<file path="src/rtl/head_tx_arb_if.sv">
// Port bundle for head_tx_arb: client requests, length/gap inputs, port ROM
// handshake and the client control chain.
interface head_tx_arb_if #(
  parameter int unsigned jumbo_dw  = 14,
  parameter int unsigned n_clients = 16,
  parameter int unsigned sel_w     = 4
);
  logic [n_clients-1:0] tx_request;
  logic [jumbo_dw-1:0]  payload_len;
  logic [6:0]           gap_len;
  logic                 port_bsel;
  logic [sel_w:0]       port_addr;
  logic [7:0]           port_byte;
  logic [9:0]           out_c;
  logic                 busy;
  logic [sel_w-1:0]     client_sel;
  logic                 arp_mode;
  logic                 icmp_mode;

  modport master (
    input  tx_request, payload_len, gap_len, port_bsel, port_byte,
    output port_addr, out_c, busy, client_sel, arp_mode, icmp_mode
  );

  modport slave (
    output tx_request, payload_len, gap_len, port_bsel, port_byte,
    input  port_addr, out_c, busy, client_sel, arp_mode, icmp_mode
  );
endinterface

</file>
<file path="src/rtl/head_tx_arb.sv">
// Transmit head-end: arbitrates client requests and sequences one packet through
// PORT/LEN/HEAD/DATA/GAP. Define HEAD_TX_RR_EN for round-robin arbitration.
module head_tx_arb #(
  parameter int unsigned jumbo_dw    = 14,
  parameter int unsigned n_clients   = 16,
  parameter int unsigned sel_w       = 4,
  parameter int unsigned head_len    = 48,
  parameter int unsigned arp_client  = 7,
  parameter int unsigned icmp_client = 6,
  parameter int unsigned default_len = 18
) (
  input logic           clk,
  input logic           rst,
  head_tx_arb_if.master bus
);
  localparam int unsigned cnt_w = jumbo_dw + 1;

  typedef enum logic [7:0] {
    IDLE  = 8'b0000_0001,
    PORT1 = 8'b0000_0010,
    PORT2 = 8'b0000_0100,
    LEN1  = 8'b0000_1000,
    LEN2  = 8'b0001_0000,
    HEAD  = 8'b0010_0000,
    DATA  = 8'b0100_0000,
    GAP   = 8'b1000_0000
  } state_t;

  state_t           state, state_nxt;
  logic [cnt_w-1:0] cnt, cnt_nxt;
  logic             cnt_last;
  logic             grant;
  logic [sel_w-1:0] winner;
  logic [sel_w-1:0] client_sel, client_sel_nxt;
  logic [8:0]       out_lo, out_lo_nxt;
  logic             busy_q, busy_nxt;
  logic             arp_q, arp_nxt;
  logic             icmp_q, icmp_nxt;
  logic             port_hi;

  assign cnt_last = (cnt == cnt_w'(1));
  assign grant    = (state == IDLE) && (|bus.tx_request);

`ifdef HEAD_TX_RR_EN
  logic [sel_w-1:0] rr_ptr;
  logic [sel_w-1:0] rr_idx;

  // Search pointer+1 upward with wrap; iterating from the far end lets the nearest hit win.
  always_comb begin
    winner = '0;
    rr_idx = '0;
    for (int k = n_clients; k >= 1; k--) begin
      rr_idx = rr_ptr + sel_w'(k);
      if (bus.tx_request[rr_idx]) winner = rr_idx;
    end
  end

  always_ff @(posedge clk) begin
    if (rst)        rr_ptr <= sel_w'(n_clients - 1);
    else if (grant) rr_ptr <= winner;
  end
`else
  // Fixed priority: lowest requesting index wins.
  always_comb begin
    winner = '0;
    for (int i = n_clients - 1; i >= 0; i--) begin
      if (bus.tx_request[i]) winner = sel_w'(i);
    end
  end
`endif

  // Next-state, phase counter and registered-output precompute.
  always_comb begin
    state_nxt      = state;
    cnt_nxt        = cnt;
    client_sel_nxt = client_sel;
    port_hi        = 1'b0;
    out_lo_nxt     = '0;

    case (state)
      IDLE:  if (grant) begin
               state_nxt      = PORT1;
               client_sel_nxt = winner;
             end
      PORT1: state_nxt = PORT2;
      PORT2: state_nxt = LEN1;
      LEN1:  state_nxt = LEN2;
      LEN2:  begin
               state_nxt = HEAD;
               cnt_nxt   = cnt_w'(head_len);
             end
      HEAD:  if (cnt_last) begin
               state_nxt = DATA;
               cnt_nxt   = (bus.payload_len == '0) ? cnt_w'(1) : cnt_w'(bus.payload_len);
             end else begin
               cnt_nxt = cnt - cnt_w'(1);
             end
      DATA:  if (cnt_last) begin
               state_nxt = GAP;
               cnt_nxt   = (bus.gap_len == '0) ? cnt_w'(1) : cnt_w'(bus.gap_len);
             end else begin
               cnt_nxt = cnt - cnt_w'(1);
             end
      GAP:   if (cnt_last) begin
               state_nxt = IDLE;
               cnt_nxt   = cnt_w'(head_len);
             end else begin
               cnt_nxt = cnt - cnt_w'(1);
             end
      default: begin
               state_nxt = IDLE;
               cnt_nxt   = cnt_w'(head_len);
             end
    endcase

    if (state == HEAD || state == DATA) port_hi = bus.port_bsel;
    else if (state == PORT2)            port_hi = 1'b1;

    out_lo_nxt[8] = (state == PORT2);
    if (state == PORT1 || state == PORT2) out_lo_nxt[7:0] = bus.port_byte;
    else if (state == LEN2)               out_lo_nxt[7:0] = 8'(default_len);

    busy_nxt = (state_nxt != IDLE);
    arp_nxt  = (client_sel_nxt == sel_w'(arp_client));
    icmp_nxt = (client_sel_nxt == sel_w'(icmp_client));
  end

  always_ff @(posedge clk) begin
    if (rst) begin
      state      <= IDLE;
      cnt        <= cnt_w'(head_len);
      client_sel <= '0;
      out_lo     <= '0;
      busy_q     <= 1'b0;
      arp_q      <= (sel_w'(arp_client) == sel_w'(0));
      icmp_q     <= (sel_w'(icmp_client) == sel_w'(0));
    end else begin
      state      <= state_nxt;
      cnt        <= cnt_nxt;
      client_sel <= client_sel_nxt;
      out_lo     <= out_lo_nxt;
      busy_q     <= busy_nxt;
      arp_q      <= arp_nxt;
      icmp_q     <= icmp_nxt;
    end
  end

  // Mux control tracks the DATA flop directly so it falls with the state.
  assign bus.out_c      = {state == DATA, out_lo};
  assign bus.port_addr  = {client_sel, port_hi};
  assign bus.busy       = busy_q;
  assign bus.client_sel = client_sel;
  assign bus.arp_mode   = arp_q;
  assign bus.icmp_mode  = icmp_q;
endmodule

</file>
<file path="src/flat_wrapper.sv">
// flat-port wrapper written by rule: the top's interface ports become plain ports
module head_tx_arb_flat 
#(
  parameter int unsigned jumbo_dw    = 14,
  parameter int unsigned n_clients   = 16,
  parameter int unsigned sel_w       = 4,
  parameter int unsigned head_len    = 48,
  parameter int unsigned arp_client  = 7,
  parameter int unsigned icmp_client = 6,
  parameter int unsigned default_len = 18
)
  (clk, rst, bus_tx_request, bus_payload_len, bus_gap_len, bus_port_bsel, bus_port_byte, bus_port_addr, bus_out_c, bus_busy, bus_client_sel, bus_arp_mode, bus_icmp_mode);
  head_tx_arb_if #(.jumbo_dw(jumbo_dw), .n_clients(n_clients), .sel_w(sel_w)) bus_i ();
  input logic clk;
  input logic rst;
  input wire logic [$bits(bus_i.tx_request)-1:0] bus_tx_request;
  input wire logic [$bits(bus_i.payload_len)-1:0] bus_payload_len;
  input wire logic [$bits(bus_i.gap_len)-1:0] bus_gap_len;
  input wire logic [$bits(bus_i.port_bsel)-1:0] bus_port_bsel;
  input wire logic [$bits(bus_i.port_byte)-1:0] bus_port_byte;
  output wire logic [$bits(bus_i.port_addr)-1:0] bus_port_addr;
  output wire logic [$bits(bus_i.out_c)-1:0] bus_out_c;
  output wire logic [$bits(bus_i.busy)-1:0] bus_busy;
  output wire logic [$bits(bus_i.client_sel)-1:0] bus_client_sel;
  output wire logic [$bits(bus_i.arp_mode)-1:0] bus_arp_mode;
  output wire logic [$bits(bus_i.icmp_mode)-1:0] bus_icmp_mode;
  assign bus_i.tx_request = bus_tx_request;
  assign bus_i.payload_len = bus_payload_len;
  assign bus_i.gap_len = bus_gap_len;
  assign bus_i.port_bsel = bus_port_bsel;
  assign bus_i.port_byte = bus_port_byte;
  assign bus_port_addr = bus_i.port_addr;
  assign bus_out_c = bus_i.out_c;
  assign bus_busy = bus_i.busy;
  assign bus_client_sel = bus_i.client_sel;
  assign bus_arp_mode = bus_i.arp_mode;
  assign bus_icmp_mode = bus_i.icmp_mode;
  head_tx_arb #(.jumbo_dw(jumbo_dw), .n_clients(n_clients), .sel_w(sel_w), .head_len(head_len), .arp_client(arp_client), .icmp_client(icmp_client), .default_len(default_len)) u_core (.clk(clk), .rst(rst), .bus(bus_i));
endmodule
</file>
<file path="config.mk">
export PLATFORM = asap7
export DESIGN_NAME = head_tx_arb_flat
export DESIGN_NICKNAME = d
export VERILOG_FILES = /design/src/rtl/head_tx_arb_if.sv /design/src/rtl/head_tx_arb.sv /design/src/flat_wrapper.sv
export SDC_FILE = /design/constraint.sdc
export NUM_CORES = 1
export LEC_CHECK = 0
export ABC_AREA = 1
export ABC_CLOCK_PERIOD_IN_PS = 430
export BUFFER_PORTS_ARGS = -buffer_cell BUFx4_ASAP7_75t_R
export CORE_UTILIZATION = 39
export CORNER = BC
export CTS_CLUSTER_SIZE = 30
export DETAILED_ROUTE_END_ITERATION = 12
export GPL_TIMING_DRIVEN = 1
export HOLD_SLACK_MARGIN = 12.0
export PLACE_DENSITY = 0.73
export SYNTH_ARGS = -nofsm -noshare
export SYNTH_HDL_FRONTEND = slang
export SYNTH_SLANG_ARGS = --single-unit
</file>
<file path="constraint.sdc">
# times in ps, capacitances in fF
create_clock -name clk -period 430 [get_ports clk]
set_clock_uncertainty 15 [all_clocks]
set_input_delay 86 -clock clk [delete_from_list [all_inputs] [get_ports clk]]
set_output_delay 86 -clock clk [all_outputs]
set_load 1 [all_outputs]
</file>
---- Yosys cells after proc, flatten, opt, wreduce, memory -nomap -nowiden ----
Cells that the tools add are included.
word-level totals
  bits in registers ....................... 39
  input port bits ......................... 48
  output and inout port bits .............. 22
  word-level logic and storage cells ...... 60
cells by class
  $add $sub $neg .......................... 1
  equality and inequality tests ........... 12
  muxes and demuxes ....................... 33
  reductions and logical operators ........ 7
operator list
  cell                                                                  count
  4-bit 2-to-1 mux                                                      18
  8-bit case mux with 8 select lines                                    1
  15-bit case mux with 4 select lines                                   1
  15-bit 2-to-1 mux                                                     3
  8-bit 2-to-1 mux                                                      5
  16-bit OR reduction                                                   1
  15-bit by 1-bit == test with 1-bit output, second input constant      1
  15-bit by 1-bit subtractor with 15-bit output, second input constant  1
  14-bit zero test                                                      1
  14-bit 2-to-1 mux                                                     1
  4-bit by 3-bit == test with 1-bit output, second input constant       2
  8-bit by 1-bit == test with 1-bit output, second input constant       1
  8-bit by 2-bit == test with 1-bit output, second input constant       1
  8-bit by 3-bit == test with 1-bit output, second input constant       1
  8-bit by 4-bit == test with 1-bit output, second input constant       1
  8-bit by 5-bit == test with 1-bit output, second input constant       1
  8-bit by 6-bit == test with 1-bit output, second input constant       1
  8-bit by 7-bit == test with 1-bit output, second input constant       1
  8-bit == test, second input constant                                  1
  8-bit by 1-bit != test with 1-bit output, second input constant       1
  7-bit zero test                                                       1
  7-bit 2-to-1 mux                                                      1
  5-bit 2-to-1 mux                                                      1
  4-bit OR reduction                                                    1
  other kinds (3)                                                       5

---- Depth between registers and ports, before layout ----
Gate-level depths: netlist (run 1).
  depth after elaboration ................. 19
  gate-level depth with buffers ........... 12
  gate-level depth less buffers ........... 12

---- Least setup slack after synthesis (run 1) ----
Ideal clock, no wire load.
  path kind ............................... input to register
  start ................................... in bus_tx_request[11]
  end ..................................... reg u_core.icmp_q, in the netlist u_core.bus.icmp_mode
  setup time .............................. 11.1 ps
  arrival time ............................ 232.3 ps
  required time ........................... 403.9 ps
  setup slack ............................. 171.6 ps
  cell stages on the path ................. 11
  path buffers ............................ 0
  cells stage by stage .................... INVx1 AND3x1 INVx1 NOR2x1 INVx1 OAI21x1 INVx1 NAND2x1 OAI22x1 NAND2x1 NOR2x1
on the way
  cells in the longest elaborated chain, start to end .. 15
  elaborated cells between the ends (all ways) .. 17
  classes of those cells .................. eq/ne (1); mux (14); reduce/logical (2)
RTL lines
  what                                          RTL line            RTL
  start, declared                               flat_wrapper.sv:16  input wire logic [$bits(bus_i.tx_request)-1:0] bus_tx_request;
  4-bit 2-to-1 mux (12 in a row)                head_tx_arb.sv:67   if (bus.tx_request[i]) winner = sel_w'(i);
  4-bit 2-to-1 mux (*)                          head_tx_arb.sv:81   IDLE: if (grant) begin
  4-bit 2-to-1 mux (*)                          head_tx_arb.sv:80   case (state)
  4-bit by 3-bit == test with 1-bit output (*)  head_tx_arb.sv:125  icmp_nxt = (client_sel_nxt == sel_w'(icmp_client));
  end signal, assigned                          head_tx_arb.sv:136  icmp_q <= (sel_w'(icmp_client) == sel_w'(0));
  end signal, assigned                          head_tx_arb.sv:144  icmp_q <= icmp_nxt;
  end, declared                                 head_tx_arb.sv:38   logic icmp_q, icmp_nxt;
Every way passes the cells marked *; elsewhere a longest branch is shown, timed or not.
A chain may end at the register's enable or synchronous reset.

---- Worst setup path after layout (run 1) ----
  start ................................... reg u_core.state[6]
  end ..................................... out bus_port_addr[0]
on the way
  cells in the longest elaborated chain, start to end .. 3
  elaborated cells between the ends (all ways) .. 6
  classes of those cells .................. eq/ne (3); mux (2); reduce/logical (1)
RTL lines
  what                                                              RTL line                                RTL
  start, declared                                                   head_tx_arb.sv:29                       state_t state, state_nxt;
  start signal, assigned                                            head_tx_arb.sv:138                      state <= state_nxt;
  8-bit by 3-bit == test with 1-bit output (tied with other cells)  head_tx_arb.sv:117                      else if (state == PORT2) port_hi = 1'b1;
  1-bit 2-to-1 mux or 1-bit logical OR (tied branches)              head_tx_arb.sv:117, head_tx_arb.sv:116
  1-bit 2-to-1 mux (*)                                              head_tx_arb.sv:116                      if (state == HEAD || state == DATA) port_hi = bus.port_bsel;
  end, declared                                                     flat_wrapper.sv:21                      output wire logic [$bits(bus_i.port_addr)-1:0] bus_port_addr;
Marks and branches as above.

==> key figures, run 1 <==
Logic synthesis
  • Post-Syn Area: 40.39 um^2
  • Register area share after synthesis: 27.44%
  • Mean post-synth cell area: 0.1094 um^2
  • Synth warn: 1
  • Synth area leaders: DFFHQNx1 (27%), NAND2x1 (11%), OAI21x1 (8.7%)
  • Number of synthesized register bits: 38
  • Unique masters post-synth: 35
  • Mapped Cells: around 370
  • Synth Flop Type: DFFHQNx1
  • Largest area contributor in the netlist: DFFHQNx1
  • Post-synthesis async set-or-reset flop share: 0%
  • Post-Syn Nets: between 400 and 500
  • Synth top area share: 27.44%

Run
  • Max Cap Viol: 0

STA
  • Worst slew pin tran: 90.01 ps
  • Final Hold Fails: 0
  • Max-slew headroom: between 70% and 80%
  • Fin. max-slew vios: 0
  • Fmax: 3.135 GHz
  • RSZ-0062 raised after global routing: false
  • Period minus WS final: 319.0 ps
  • Setup_tns: 0 ps
  • Crit share post-route: 74.18%
  • Setup WS post-layout: 111.0 ps
  • Hold WS: about 33 ps
  • Setup violators final: 0

Floorplan
  • Core ar.: 100.9 um^2
  • # rows: 37
  • Area of the die: around 150 um^2
  • Starting Density: 40.04%
  • Num ports: 70
  • Die H: 12.18 um
  • Die Wd: 12.18 um

Global routing
  • Tot GR Track Use: 6.953%
  • First-pass GRT wire length: 1.363 mm
  • Grt total ovfl: 0
  • Largest net degree at the start of global routing: 19
  • Vias in the first global route: around 3.2k

Placement
  • Placed Cells: 501
  • Area post-placement: 48.58 um^2
  • RD Place Congestion: 0.5741
  • Input/output buffers: 69
  • HPWL Detailed: 694 um
  • Dpl ws: 141.6 ps

Layout
  • Share of cells above drive strength 1: approximately 28%
  • Fin util: 48.94%
  • ANT cells: 0
  • Post-route cell area: 49.37 um^2
  • Nets: 482
  • Final Non-Filler Cells: 509
  • Layout area overhead: 22.24%

Clock network
  • Setup Buffers After CTS: 0
  • Clock sink count: 38
  • CTS Buffer Depth: 2
  • Root Driver: BUFx2
  • TritonCTS Buffers: 5
  • CTS tree: done
  • Clk Latency, worst-skew pair: 40 ps
  • Reg clk slew, reported paths: roughly 27 ps
  • # resized after CTS: 0
  • Htree depth: 2
  • Hold buffers post-CTS: 0

Power
  • Power per Cell Area: approximately 8800 nW/um^2
  • Total Power: 0.4342 mW
  • Internal: 0.2743 mW
  • Comb power frac: a little over two fifths
  • Leakage: 31.35 nW
  • Switching Fraction: 36.80%
  • Sequential power share: roughly 39%
  • Clock power frac: 19.4%
  • Max VDD drop: 2.829 mV
  • P_sw: ~0.16 mW

Worst setup path
  • Critical path class: flip-flop to primary output
  • Critical Path Start: u_core.state[6]
  • CP endpoint kind: primary output
  • CP Data Required Time: 329 ps
  • CP max FO: 6
  • CP startpoint kind: flip-flop
  • Critical R2R Launch: u_core.state[6]
  • CP arrival: 218 ps

Drt
  • Detail Route Antenna Nets: 0
  • Total number of vias: around 3.1k
  • Routed WL: 820 um
  • Vias per cell: 6.159
  • Routed len/inst: ~1.6 um
  • Drc violations: 0
  • First-pass detailed-route iteration total: 3
  • Initial DRC Count: 32

Outcome
  • Status: complete, no violations

Min path
  • Hold Path Class: flip-flop to flip-flop
  • Worst Min Path Start: u_core.cnt[10]
## synth_stat cells (3+ instances only)
cell type / number
OA21x2: 7
AO21x1: 19
OAI21x1: 30
OR4x1: 11
AOI22x1: 3
NOR3x1: 5
INVx1: 76
OR2x2: 3
NOR2x2: 3
DFFHQNx1: 38
AND3x1: 12
NOR2x1: 30
BUFx2: 9
AND2x2: 16
INVx2: 3
AOI21x1: 28
NAND2x1: 50
XOR2x2: 4
## final cells by class
type / count / area (um^2)
well taps: 74 / 2.158
flip-flops and latches: 38 / 11.08
inverters: 82 / 3.762
clock buffers: 8 / 0.7873
multi-input cells: 238 / 24.54
fillers: 557 / 51.51
repair buffers: 69 / 7.042
## registers in the layout, indices dropped and copies added (netlist names)
register               count
u_core.bus.arp_mode        1
u_core.bus.client_sel      4
u_core.bus.icmp_mode       1
u_core.out_lo              9
u_core.bus.busy            1
u_core.cnt                15
u_core.state               7
## power by group through the flow
| stage | registers, mW | clock network (mW) | logic [mW] |
|---|---|---|---|
| final | 0.167 | 0.0842 | 0.183 |
| after global routing | 0.168 | 0.0893 | 0.191 |
| after CTS | 0.167 | 0.0854 | 0.183 |
| after detailed placement | 0.173 | 0 | 0.183 |
| after global placement | 0.173 | 0 | 0.180 |
| after floorplan | 0.172 | 0 | 0.140 |
## cell families (layout without fill, tap and decap cells)
| kind of cell | after synthesis | in the layout | share of synthesized area [%] |
|---|---|---|---|
| AOI/OAI and AO/OA | 91 | 91 | 25.31 |
| xor gates and xnor gates | 4 | 4 | 1.588 |
| buffers and inverters | 93 | 159 | 11.81 |
| DFF | 38 | 38 | 27.44 |
| and+or+nand+nor | 143 | 143 | 33.86 |
## worst paths after layout
check / endpoint / slack (ps) / cells past startpoint
setup / recovery: bus_port_addr[0] / 111 / 7
hold / removal: u_core.cnt[10] / 33 / 3
setup reg to reg: u_core.cnt[13] / 140 / 9
hold reg to reg: u_core.cnt[10] / 33 / 3
## routing by layer
layer / vias up / track usage [%] / wire length [um]
M2: 1629 / 15.86 / 328
M7: - / 0 / 0
M1: 1304 / - / -
M6: 0 / 0 / 0
M4: 48 / 1.818 / 62
M5: 0 / 2.957 / 47
M3: 154 / 13.42 / 380
## critical path, cell delays in order, from the launching register on
cell and delay, ps:
DFFHQNx1 56, INVx2 9, OR4x1 33, NOR2x2 21, INVx4 12, NAND2x2 14, AO21x1 15, BUFx4 17
## layout by cell type (no fill, tap or decap), types with 2 or more instances in the layout
cell,count
AND3x1,12
NAND3x1,2
BUFx4,69
NOR2x2,3
OR5x1,2
XOR2x2,4
NAND2x1,50
INVx1,76
AO21x1,19
OR4x1,11
NAND2x2,2
AOI21x1,28
AND5x1,2
OA21x2,7
AOI22x1,3
INVx2,3
BUFx2,6
AND4x1,2
DFFHQNx1,38
NOR3x1,5
AND2x2,16
OR2x2,3
OAI21x1,30
NOR2x1,30
Note: power is estimated with default switching activity, not from simulation.
==> run 2, diff against run 1 <==
- ABC_CLOCK_PERIOD_IN_PS: 430 -> 281
- PLACE_DENSITY: 0.73 -> 0.75
- clock period: 430 -> 281 ps (I/O delays scaled with it)
==> key figures, run 2 (synthesis gave the netlist of run 1 again) <==
Outcome
  • Status: complete, no violations

Clock network
  • TritonCTS Buffers: 5
  • Clock sink count: 38
  • CTS tree: done
  • Root Driver: BUFx2
  • Reg clk slew, reported paths: about 28 ps
  • Clk Latency, worst-skew pair: 40 ps
  • Htree depth: 2
  • Hold buffers post-CTS: 0
  • CTS Buffer Depth: 2

Drt
  • Vias per cell: 6.083
  • Routed WL: 820 um
  • First-pass detailed-route iteration total: 4
  • Routed len/inst: 1.583 um
  • Initial DRC Count: 74
  • Detail Route Antenna Nets: 0
  • Drc violations: 0
  • Total number of vias: 3151

Layout
  • Largest regs: u_core.cnt (15), u_core.out_lo (9), u_core.state (7)
  • Area of the multi-input gates: 24.54 um^2
  • Layout area overhead: 24.51%
  • Nets: 491
  • Layout fillers: between 500 and 600
  • Fin util: 49.85%
  • Most flops, register: u_core.cnt
  • Sequential cell area: 11.10 um^2
  • Most common cell after layout, fill and taps aside: INVx1
  • ANT cells: 0
  • Number of flip-flops in the largest register: 15
  • Most frequent cells in the layout: INVx1 (76), BUFx4 (69), NAND2x1 (50)
  • Share of cells above drive strength 1: 29.50%

Min path
  • Worst Min Path Start: bus_port_byte[7]
  • Hold Path Class: primary input to flip-flop

STA
  • RSZ-0062 raised after global routing: false
  • Period minus WS final: 273.0 ps
  • Fmax: 3.663 GHz
  • Final Hold Fails: 0
  • Max-slew headroom: 84.06%
  • Worst slew pin tran: between 50 and 60 ps
  • Hold WS: 16.52 ps
  • Setup_tns: 0 ps
  • Fin. max-slew vios: 0
  • Crit share post-route: between 90% and 100%
  • Setup violators final: 0

Worst setup path
  • Critical R2R Launch: u_core.state[6]
  • Reg2Reg Setup Slack: 24 ps
  • CP max FO: 4
  • CP endpoint kind: primary output
  • CP startpoint kind: flip-flop
  • Critical path class: flip-flop to primary output
  • R2R depth: 10
  • Crit path to: bus_port_addr[0]
  • Critical Path Start: u_core.state[5]
  • Worst r2r dst: u_core.cnt[13]
  • CP arrival: ~200 ps
  • CP Data Required Time: 210 ps

Placement
  • Input/output buffers: 69
  • RD Place Congestion: 0.5942
  • HPWL Detailed: 694.9 um

Floorplan
  • Num ports: 70
  • Area of the die: 148.3 um^2
  • Die Wd: 12.18 um
  • Core ar.: about 100 um^2
  • Die H: between 10 and 15 um
  • Starting Density: 40.04%
  • # rows: 37

Global routing
  • Vias in the first global route: 3173
  • Grt total ovfl: 0
  • First-pass GRT wire length: 1.387 mm
  • Routing usage on M3: 14.37%
  • M4 Resource Use GR: 1.657%
  • Tot GR Track Use: 7.000%
  • Largest net degree at the start of global routing: 19
  • M2 usage: 15.15%
  • Grt peak-use layer: M2

Power
  • Power per Cell Area: 13660 nW/um^2
  • Total Power: 0.6870 mW
  • Max VDD drop: 4.413 mV
  • Leakage: 32.51 nW

Run
  • Max Cap Viol: 0
run 2: how the worst min path moves through the flow:
stage | to | slack [ps] | depth (start not counted)
2_1_floorplan | u_core.cnt[10] | 30 | 3
3_3_place_gp | u_core.cnt[10] | 33 | 3
3_5_place_dp | u_core.cnt[10] | 33 | 3
4_1_cts | u_core.out_lo[5] | 16 | 2
5_1_grt | u_core.out_lo[7] | 15 | 2
6_report | u_core.out_lo[7] | 17 | 2
run 2: worst max-delay path, cell delays in order (launching register included):
cell,delay (ps)
DFFHQNx1,50
NAND2x1,15
OR3x1,22
OR2x2,23
NAND2x2,17
AO21x1,15
BUFx4,18
run 2: through the flow:
stage / std cells / instance area, um^2 / setup WS (ps)
floorplan: 369 / 40.39 / 47.70
global placement: 505 / 48.93 / 26.67
detailed placement: 505 / 48.93 / 21.44
CTS: 516 / 50.11 / 0.6053
global route: 518 / 50.29 / 1.462
finish: 518 / 50.29 / 8.002
run 2: cell type report:
class / instances / share of cell area (%)
Clock buffer: 7 / 1.653
Clock inverter: 1 / 0.1450
Inverter: 82 / 7.480
Multi-Input combinational cell: 238 / 48.80
Sequential cell: 38 / 22.06
Tap cell: 74 / 4.291
Timing Repair Buffer: 78 / 15.57
run 2: layer usage:
layer,wire length [um],vias up
M1,-,1322
M2,313,1618
M3,394,161
M4,64,50
M5,47,0
M6,0,0
M7,0,-
run 2: what timing repair did:
action	4_1_cts	5_1_grt
endpoints found under the setup margin	1	1
pin swaps	0	1
cloned	0	0
resized for setup	1	0
setup buffers	3	2
run 2: power by group:
part / total (mW) / internal [mW] / leakage [nW] / switching (mW)
logic: 0.288 / 0.126 / 25.6 / 0.162
clock network: 0.145 / 0.0742 / 0.723 / 0.0710
registers: 0.254 / 0.240 / 6.21 / 0.0141
==> run 3, diff against run 2 <==
- CORE_MARGIN: unset -> 3
==> key figures, run 3 (synthesis gave the netlist of run 1 again) <==
Layout
  • Most frequent cells in the layout: INVx1 (76), BUFx4 (69), NAND2x1 (50)
  • ANT cells: 0
  • Layout area overhead: 24.37%
  • Most common cell after layout, fill and taps aside: INVx1
  • Share of cells above drive strength 1: 29.35%
  • Nets: 490
  • Most flops, register: u_core.cnt
  • Post-route cell area: around 50 um^2
  • Fin util: about half
  • Number of flip-flops in the largest register: 15
  • Final Non-Filler Cells: between 500 and 600
  • Largest regs: u_core.cnt (15), u_core.out_lo (9), u_core.state (7)

Floorplan
  • Starting Density: ~40%
  • # rows: 36
  • Num ports: 70
  • Core ar.: 98.68 um^2
  • Die Wd: 16.18 um
  • Area of the die: approximately 260 um^2
  • Die H: 16.18 um

Drt
  • Routed M3 length: 422 um
  • Total number of vias: 3184
  • M4 WL: between 100 and 150 um
  • Initial DRC Count: 42
  • Wire length on M2: 355 um
  • Detail Route Antenna Nets: 0
  • Routed WL: a little under 1 mm
  • DR top layer: M5
  • Routed len/inst: 1.889 um
  • Drc violations: 0
  • First-pass detailed-route iteration total: 4
  • Vias per cell: 6.183

Global routing
  • Grt total ovfl: 0
  • Tot GR Track Use: 4.473%
  • First-pass GRT wire length: 1.518 mm
  • Vias in the first global route: 3074
  • Largest net degree at the start of global routing: 18

Power
  • Leakage: 32.61 nW
  • Power per Cell Area: approximately 14000 nW/um^2
  • Total Power: 0.6860 mW
  • Max VDD drop: 4.471 mV

Placement
  • HPWL Detailed: 849.8 um
  • Dpl ws: 22.36 ps
  • Area post-placement: roughly 50 um^2
  • Input/output buffers: 69
  • Placed Cells: 502
  • RD Place Congestion: 0.6035

Worst setup path
  • CP startpoint kind: flip-flop
  • CP Data Required Time: 210 ps
  • CP endpoint kind: primary output
  • CP arrival: 200 ps
  • CP max FO: 4
  • Critical path class: flip-flop to primary output

STA
  • Period minus WS final: 271.2 ps
  • Max-slew headroom: 78.77%
  • Final Hold Fails: 0
  • Worst slew pin tran: 67.94 ps
  • Crit share post-route: 96.51%
  • Setup violators final: 0
  • Setup WS post-layout: 9.802 ps
  • Fin. max-slew vios: 0
  • Fmax: 3.687 GHz

Clock network
  • CTS Buffer Depth: 2
  • TritonCTS Buffers: 5
  • Clock sink count: 38
  • Clk Latency, worst-skew pair: 40 ps
  • Reg clk slew, reported paths: approximately 28 ps
  • CTS tree: done
  • Htree depth: 2
  • Root Driver: BUFx2

Outcome
  • Status: complete, no violations

Run
  • Max Cap Viol: 0

Min path
  • Hold Path Class: primary input to flip-flop
==> run 3: per-layer routing <==
metal  vias to the layer above  track usage (%)
M7                           -                0
M6                           0                0
M4                          48            1.734
M5                           0            3.024
M3                         201            7.881
M2                        1615            9.406
M1                        1320                -
==> run 3: what timing repair did <==
action / in CTS / in global routing
setup endpoints to repair: 1 / 1
hold buffers: 0 / 0
gates resized for setup: 1 / 1
pin swaps: 0 / 2
setup buffers: 3 / 2
cloned: 0 / 0
==> run 3: per-stage QoR <==
step	TNS [ps]	hold slack (ps)
final	0	16.30
after global routing	-0.5140	13.92
after CTS	0	15.46
after detailed placement	0	33.18
after global placement	0	33.70
after floorplan	0	30.47
==> run 3: final timing paths <==
check | from | to | slack (ps) | cells after the start
worst min register to register | u_core.cnt[10] | u_core.cnt[10] | 34 | 3
worst max-delay path | u_core.state[1] | bus_port_addr[0] | 10 | 8
worst max register to register | u_core.state[6] | u_core.cnt[3] | 22 | 10
worst min-delay path | bus_port_byte[3] | u_core.out_lo[3] | 16 | 2
==> run 3: cell type report <==
class / count / area (um^2)
fillers: 516 / 48.45
multi-input cells: 238 / 24.63
flip-flops and latches: 38 / 11.10
repair buffers: 77 / 7.742
inverters: 82 / 3.762
well taps: 72 / 2.100
clock buffers: 7 / 0.8311
clock inverters: 1 / 0.07290
==> run 3: report_power, final <==
group	switching (mW)	internal [mW]
clock	0.0702	0.0741
combinational	0.162	0.125
sequential	0.0147	0.240
==> run 3: worst max-delay path: stages (launching register included) <==
cell,delay [ps]
DFFHQNx1,48
NAND2x1,19
NOR2x2,14
INVx3,10
NOR2x2,12
INVx4,10
NAND2x2,10
AO21x1,18
BUFx4,19
